### src/rtl/common.sv
// Shared types and default latencies for the execute-stage sequencer.
package common;

    typedef enum logic [1:0] {
        IDLE = 2'd0,
        EXEC = 2'd1,
        HOLD = 2'd2
    } ex_seq_state_t;

    typedef enum logic [1:0] {
        EX_ALU = 2'd0,
        EX_MUL = 2'd1,
        EX_DIV = 2'd2,
        EX_RSV = 2'd3
    } ex_class_t;

    localparam int unsigned EX_MUL_CYCLES = 4;
    localparam int unsigned EX_DIV_CYCLES = 32;

endpackage

### src/rtl/execute_stage_seq_counter.sv
// Loadable down-counter with zero flag and synchronous clear; saturates at zero.
module ex_seq_counter #(
    parameter int unsigned CNT_W = 8
) (
    input  logic             clk,
    input  logic             rst,
    input  logic             clr,
    input  logic             load,
    input  logic [CNT_W-1:0] load_val,
    input  logic             dec,
    output logic             zero
);

    logic [CNT_W-1:0] cnt_q;

    always_ff @(posedge clk or posedge rst) begin
        if (rst) begin
            cnt_q <= '0;
        end else if (clr) begin
            cnt_q <= '0;
        end else if (load) begin
            cnt_q <= load_val;
        end else if (dec && (cnt_q != '0)) begin
            cnt_q <= cnt_q - 1'b1;
        end
    end

    assign zero = (cnt_q == '0);

endmodule

### src/rtl/execute_stage_seq.sv
// Execute-stage sequencer: admits one op at a time, sequences MUL/DIV, holds result for writeback.
// Define EXECUTE_STAGE_SEQ_DIV_EN to sequence DIV on the iterative unit; otherwise DIV is illegal.
module execute_stage_seq
    import common::*;
#(
    parameter int unsigned MUL_CYCLES = EX_MUL_CYCLES,
    parameter int unsigned DIV_CYCLES = EX_DIV_CYCLES,
    parameter int unsigned CNT_W      = 8
) (
    input  logic       clk,
    input  logic       rst,
    input  logic       issue_valid,
    output logic       issue_ready,
    input  logic [1:0] issue_class,
    input  logic       flush,
    output logic       unit_start,
    output logic       unit_sel,
    output logic       res_valid,
    input  logic       res_ready,
    output logic [1:0] res_class,
    output logic       illegal_op,
    output logic       busy
);

    localparam logic [CNT_W-1:0] MUL_LOAD = CNT_W'(MUL_CYCLES - 2);
    localparam logic [CNT_W-1:0] DIV_LOAD = CNT_W'(DIV_CYCLES - 2);

    ex_seq_state_t    state_q;
    logic             res_valid_q;
    logic [1:0]       res_class_q;
    logic             illegal_q;
    logic             accept;
    logic             is_multi;
    logic             is_illegal;
    logic             cnt_zero;
    logic [CNT_W-1:0] load_val;

    always_comb begin
`ifdef EXECUTE_STAGE_SEQ_DIV_EN
        is_multi   = (issue_class == EX_MUL) || (issue_class == EX_DIV);
        is_illegal = (issue_class == EX_RSV);
        unit_sel   = (issue_class == EX_DIV);
`else
        is_multi   = (issue_class == EX_MUL);
        is_illegal = (issue_class == EX_RSV) || (issue_class == EX_DIV);
        unit_sel   = 1'b0;
`endif
        load_val    = (issue_class == EX_DIV) ? DIV_LOAD : MUL_LOAD;
        issue_ready = !rst && !flush &&
                      ((state_q == IDLE) || ((state_q == HOLD) && res_ready));
        accept      = issue_valid && issue_ready && !flush;
        unit_start  = accept && is_multi;
    end

    ex_seq_counter #(
        .CNT_W (CNT_W)
    ) u_counter (
        .clk      (clk),
        .rst      (rst),
        .clr      (flush),
        .load     (unit_start),
        .load_val (load_val),
        .dec      (state_q == EXEC),
        .zero     (cnt_zero)
    );

    // Flush beats accept beats the per-state transitions.
    always_ff @(posedge clk or posedge rst) begin
        if (rst) begin
            state_q     <= IDLE;
            res_valid_q <= 1'b0;
            res_class_q <= 2'd0;
            illegal_q   <= 1'b0;
        end else if (flush) begin
            state_q     <= IDLE;
            res_valid_q <= 1'b0;
        end else if (accept) begin
            res_class_q <= issue_class;
            illegal_q   <= is_illegal;
            if (is_multi) begin
                state_q     <= EXEC;
                res_valid_q <= 1'b0;
            end else begin
                state_q     <= HOLD;
                res_valid_q <= 1'b1;
            end
        end else begin
            unique case (state_q)
                EXEC: begin
                    if (cnt_zero) begin
                        state_q     <= HOLD;
                        res_valid_q <= 1'b1;
                    end
                end
                HOLD: begin
                    if (res_ready) begin
                        state_q     <= IDLE;
                        res_valid_q <= 1'b0;
                    end
                end
                default: ;
            endcase
        end
    end

    assign res_valid  = res_valid_q;
    assign res_class  = res_class_q;
    assign illegal_op = illegal_q;
    assign busy       = (state_q != IDLE);

endmodule

### config.mk
export PLATFORM = asap7
export DESIGN_NAME = execute_stage_seq
export DESIGN_NICKNAME = d
export VERILOG_FILES = /design/src/rtl/common.sv /design/src/rtl/execute_stage_seq_counter.sv /design/src/rtl/execute_stage_seq.sv
export SDC_FILE = /design/constraint.sdc
export NUM_CORES = 1
export LEC_CHECK = 0
export ABC_AREA = 1
export BUFFER_PORTS_ARGS = -buffer_cell BUFx4_ASAP7_75t_R
export CAP_MARGIN = 40
export CORE_MARGIN = 0.75
export CORE_UTILIZATION = 60
export CORNER = TC
export DETAILED_ROUTE_END_ITERATION = 8
export GPL_ROUTABILITY_DRIVEN = 0
export PLACE_DENSITY = 0.93
export RECOVER_POWER = 50
export SYNTH_ARGS = -nofsm -noshare
export SYNTH_HDL_FRONTEND = slang
export SYNTH_SLANG_ARGS = --single-unit
### constraint.sdc
# times in ps, capacitances in fF
create_clock -name clk -period 410 [get_ports clk]
set_input_delay 0 -clock clk [delete_from_list [all_inputs] [get_ports clk]]
set_output_delay 0 -clock clk [all_outputs]
set_load 5 [all_outputs]
# == After elaboration in Yosys (flattened, before gate mapping) ==
# Cells that the tools add are included.
# word_totals
register_bits,14
input_bits,7
out_inout_bits,8
word_cells,49
# classes
add_sub_neg,1
eq_ne,7
mux,16
n_bitwise,1
n_reduce_logical,19
# op_table
op,n
2-to-1 mux 8 bit,3
2-to-1 mux 2 bit,5
logical NOT 8 bit,1
"!= test 4 bit, second input constant",2
nonzero test 8 bit,1
"subtractor 8 x 1 -> 8 bit, second input constant",1
logical AND 1 bit,7
"== test 2 bit, second input constant",3
2-to-1 mux 1 bit,5
2-to-1 mux 5 bit,1
"== test 2 x 1 -> 1 bit, second input constant",2
one-hot mux 2 bit (2 select lines),1
nonzero test 4 bit,1
AND reduction 3 bit,1
nonzero test 3 bit,1
logical NOT 1 bit,2
logical NOT 2 bit,1
logical OR 1 bit,2
one-hot mux 1 bit (2 select lines),1
AND reduction 2 bit,1
nonzero test 2 bit,1
inverter 1 bit,1

# == Depth between registers and ports, before layout ==
# depth
ltp_word,9
depth_mapped,9
mapped_depth_nobuf,9

# == Modules after synthesis ==
# A second synthesis with hierarchy kept.
# hier_totals
cells_unflattened,140
area_unflattened_um2,17.656
# by_module_without_submodules
module,instances,cells_each,area_each_um2,seq_area_each_um2
ex_seq_counter,1,88,11.168,3.033
execute_stage_seq,1,52,6.488,1.516

# == Least setup slack after synthesis ==
# No wires, ideal clock.
# synth_timing
kind,flip-flop to flip-flop
from,reg state_q[1]
to,reg u_counter.cnt_q[4]
setup_ps,24.2
arrival_ps,258.1
required_ps,385.8
slack_ps,127.7
path_stages_with_launch,8
path_buffers,0
synth_period_minus_slack_ps,282.3
cell_sequence,DFFASRHQNx1 -> OAI21x1 -> NOR2x2 -> NAND2x2 -> OAI21x1 -> INVx6 -> NAND3x1 -> NAND2x1
# synth_between
elab_chain_len,9
elab_cells_between_ends,13
cone_classes,eq/ne: 2; mux: 2; reduce/logical: 9
# synth_lines
element,line,text
start: declaration,execute_stage_seq.sv:28,ex_seq_state_t state_q;
start signal: assignment,execute_stage_seq.sv:70,state_q <= IDLE;
start signal: assignment,execute_stage_seq.sv:75,state_q <= IDLE;
start signal: assignment,execute_stage_seq.sv:81,state_q <= EXEC;
== test 2 bit,execute_stage_seq.sv:50,((state_q == IDLE) || ((state_q == HOLD) && res_ready));
logical AND 1 bit,execute_stage_seq.sv:50,
logical OR 1 bit *,execute_stage_seq.sv:50,
logical AND 1 bit *,execute_stage_seq.sv:49,issue_ready = !rst && !flush &&
net issue_ready,execute_stage_seq.sv:13,"output logic issue_ready,"
logical AND 1 bit * (2 in series),execute_stage_seq.sv:51,accept = issue_valid && issue_ready && !flush;
logical AND 1 bit *,execute_stage_seq.sv:52,unit_start = accept && is_multi;
2-to-1 mux 8 bit,execute_stage_seq_counter.sv:21,end else if (load) begin
2-to-1 mux 8 bit,execute_stage_seq_counter.sv:19,end else if (clr) begin
end signal: assignment,execute_stage_seq_counter.sv:22,cnt_q <= load_val;
end signal: assignment,execute_stage_seq_counter.sv:24,cnt_q <= cnt_q - 1'b1;
end: declaration,execute_stage_seq_counter.sv:14,logic [CNT_W-1:0] cnt_q;
# Mark *: on every way through the listed nets, which the timed path passes. The rest lies on a longest branch.
# A chain may end at the register's enable or synchronous reset.

# == Final worst setup path ==
# layout_timing
from,reg u_counter.cnt_q[0]
to,reg u_counter.cnt_q[3]
# layout_between
elab_chain_len,4
elab_cells_between_ends,7
cone_classes,add/sub: 1; mux: 3; reduce/logical: 3
# layout_lines
element,line,text
subtractor 8 x 1 -> 8 bit,execute_stage_seq_counter.sv:24,
2-to-1 mux 8 bit,execute_stage_seq_counter.sv:23,end else if (dec && (cnt_q != '0)) begin
2-to-1 mux 8 bit,execute_stage_seq_counter.sv:21,
2-to-1 mux 8 bit,execute_stage_seq_counter.sv:19,
# Parallel ways exist; a longest one is shown, timed or not. The select of a mux whose other input is x is not followed.

==> flow_summary.yaml <==
sta:
  setup_violations: 0
  fin_crit_ps: 301
  hold_violations: 0
  worstMarginPinSlew_ps: 123
  fin_ws_ps: 109
  post-route-period-util_pct: 73.3
  setup_tns_ps: 0
  rsz0062_at_grt: "false"
  maxSlewHeadroom_pct: 61.5
  skew_ps: 2.67
  slew_violations: 0
  whs_ps: 4.17
  max_freq_ghz: 3.33
yosys:
  syn_area_um2: 13.4
  synth_top_cell_by_area: "DFFASRHQNx1"
  synth_area_leaders: "DFFASRHQNx1, NAND2x1, NAND3x1, AOI21x1, OAI21x1"
  synth-main-ff-cell: "DFFASRHQNx1"
  yosysMostFrequentCell: "NAND2x1"
  synthArstFlopShare_pct: 100
  ys_seq_area_share_pct: 34.0
  synth_cells: 102
  yosys_warnings: 1
  ys_types: 21
  synth-seq-cells: 12
  synthTopCellsByCount: "NAND2x1, INVx1, DFFASRHQNx1"
  avgSynthCellArea_um2: 0.131
  synth_top_area_share_pct: 34.0
global_route:
  grt_use_total_pct: 8.85
  grt_pass1_wl_um: 406
  grt_max_degree: 14
  grt_pass1_vias: 931
  overflow: 0
final_layout:
  fin_area_um2: 16.7
  drive_gt1_share_pct: 24.1
  seq_area_um2: 4.55
  fin_util_pct: 77.6
  fin_cells: 167
  fillers: 108
  insertedDiodeCount: 0
  finalNetCount: 141
  area_delta_synth_final_pct: 25.1
  multi_input_area_um2: 7.61
hold_path:
  hold_depth: 5
  worstHoldPathType: "primary input to register"
route:
  route.detailed.drc: 0
  wl_um: 235
  wl_m2_um: 79
  wl_per_cell_um: 1.41
  vias: 930
  ant_nets: 0
  vias_per_cell: 5.57
  dr_wl_m4_um: 20
  highest_layer: "M5"
  first_iter_violations: 15
  wl_m3_um: 129
  drt_first_pass_iters: 2
clock_network:
  clk_latency_ps: 41
  cts_buffer_depth: 2
  cts_setup_buffers: 0
  cts_tree: "done"
  ctsHtreeMaxLevel: 1
  clock_sinks: 12
  cts_root_buffer: "BUFx2"
  clk_pin_slew_ps: 23
  cts_inserted_buffers: 3
floorplanning:
  die_w_um: 6.22
  ios: 15
  die_h_um: 6.22
  dieArea_um2: 38.7
  coreArea_um2: 21.6
  start_util_pct: 62.1
  rows: 17
job:
  drv_cap: 0
status:
  outcome: "completed"
critical_path:
  rrSetupSlack_ps: 109
  critical_path_required_ps: 434
  end_kind: "register"
  rr_worst_depth: 7
  crit_type: "register to register"
  crit_fanout: 7
  cp.arrival_ps: 324
  critPathLaunchType: "register"
power_and_ir_drop:
  ir_drop_mv: 3.63
  powerDensity_nw_per_um2: 9060
  total_power_uw: 152
  leakage_nw: 10.8
placement:
  place_hpwl_um: 181
  dp.cells: 158
  dpl_worst_slack_ps: 107
  numPortBuffers: 13
  placed_cell_area_um2: 16.0
==> sequential cells by signal, summed over array words and instances, names as in the netlist <==
register,cells
res_class,2
state_q,2
u_counter.cnt_q,8
==> timing repair <==
item                                   CTS  global route
hold buffers                             5             0
resized for setup                        0             0
endpoints found under the hold margin   14             0
==> critical path, stage by stage, from the launching register on <==
cell and delay (ps):
DFFASRHQNx1 78, NAND2x2 34, NOR2x1 29, NAND3x1 35
NOR2x1 21, AOI21x1 44, NOR2x1 24, AOI21x1 16
==> final cells by class <==
class | count | area share (%)
inverters | 19 | 5.57
well taps | 34 | 5.92
repair buffers | 18 | 10.1
clock buffers | 4 | 2.35
tie cells | 13 | 3.40
multi-input cells | 67 | 45.5
flip-flops and latches | 12 | 27.2
==> cells in the final DEF (no fill, tap or decap), drive strengths merged, types with 2 or more instances in the layout <==
cell type	synthesis	routed
NOR3	3	3
OAI21	9	9
NAND2	20	20
AOI21	9	9
XOR2	2	2
TIEHI	1	12
AO21	4	4
NAND3	8	8
DFFASRHQN	12	12
NOR2	9	9
BUF	2	22
INV	19	19
==> kinds of logic (layout without fill, tap and decap cells) <==
| group | after synthesis | after routing | synth area share (%) |
|---|---|---|---|
| flip-flops | 12 | 12 | 34.0 |
| buffers and inverters | 21 | 41 | 8.50 |
| XOR/XNOR | 2 | 2 | 2.40 |
| AND/OR/NAND/NOR | 41 | 41 | 34.5 |
| other | 2 | 13 | 0.654 |
| AO/OA/AOI/OAI | 24 | 24 | 19.9 |
==> where the power goes <==
part | internal, mW | switching, mW
combinational | 0.0307 | 0.0516
sequential | 0.0342 | 0.00781
clock | 0.0156 | 0.0117
total | 0.0805 | 0.0711
==> metal layers <==
metal,vias up,global-route usage [%]
M2,510,18.2
M3,45,19.6
M5,0,3.39
M7,-,0
M1,368,-
M4,7,1.75
M6,0,0
==> final timing paths <==
kind,endpoint,from
max,u_counter.cnt_q[3]$_DFFE_PP0P_,u_counter.cnt_q[0]$_DFFE_PP0P_
min,u_counter.cnt_q[1]$_DFFE_PP0P_,flush
max reg2reg,u_counter.cnt_q[3]$_DFFE_PP0P_,u_counter.cnt_q[0]$_DFFE_PP0P_
min reg2reg,res_class[1]$_DFFE_PP0P_,res_class[1]$_DFFE_PP0P_
max in group asynchronous,state_q[1]$_DFFE_PP0P_,rst
min in group asynchronous,res_class[0]$_DFFE_PP0P_,rst
Note: power is estimated with default switching activity, not from simulation.
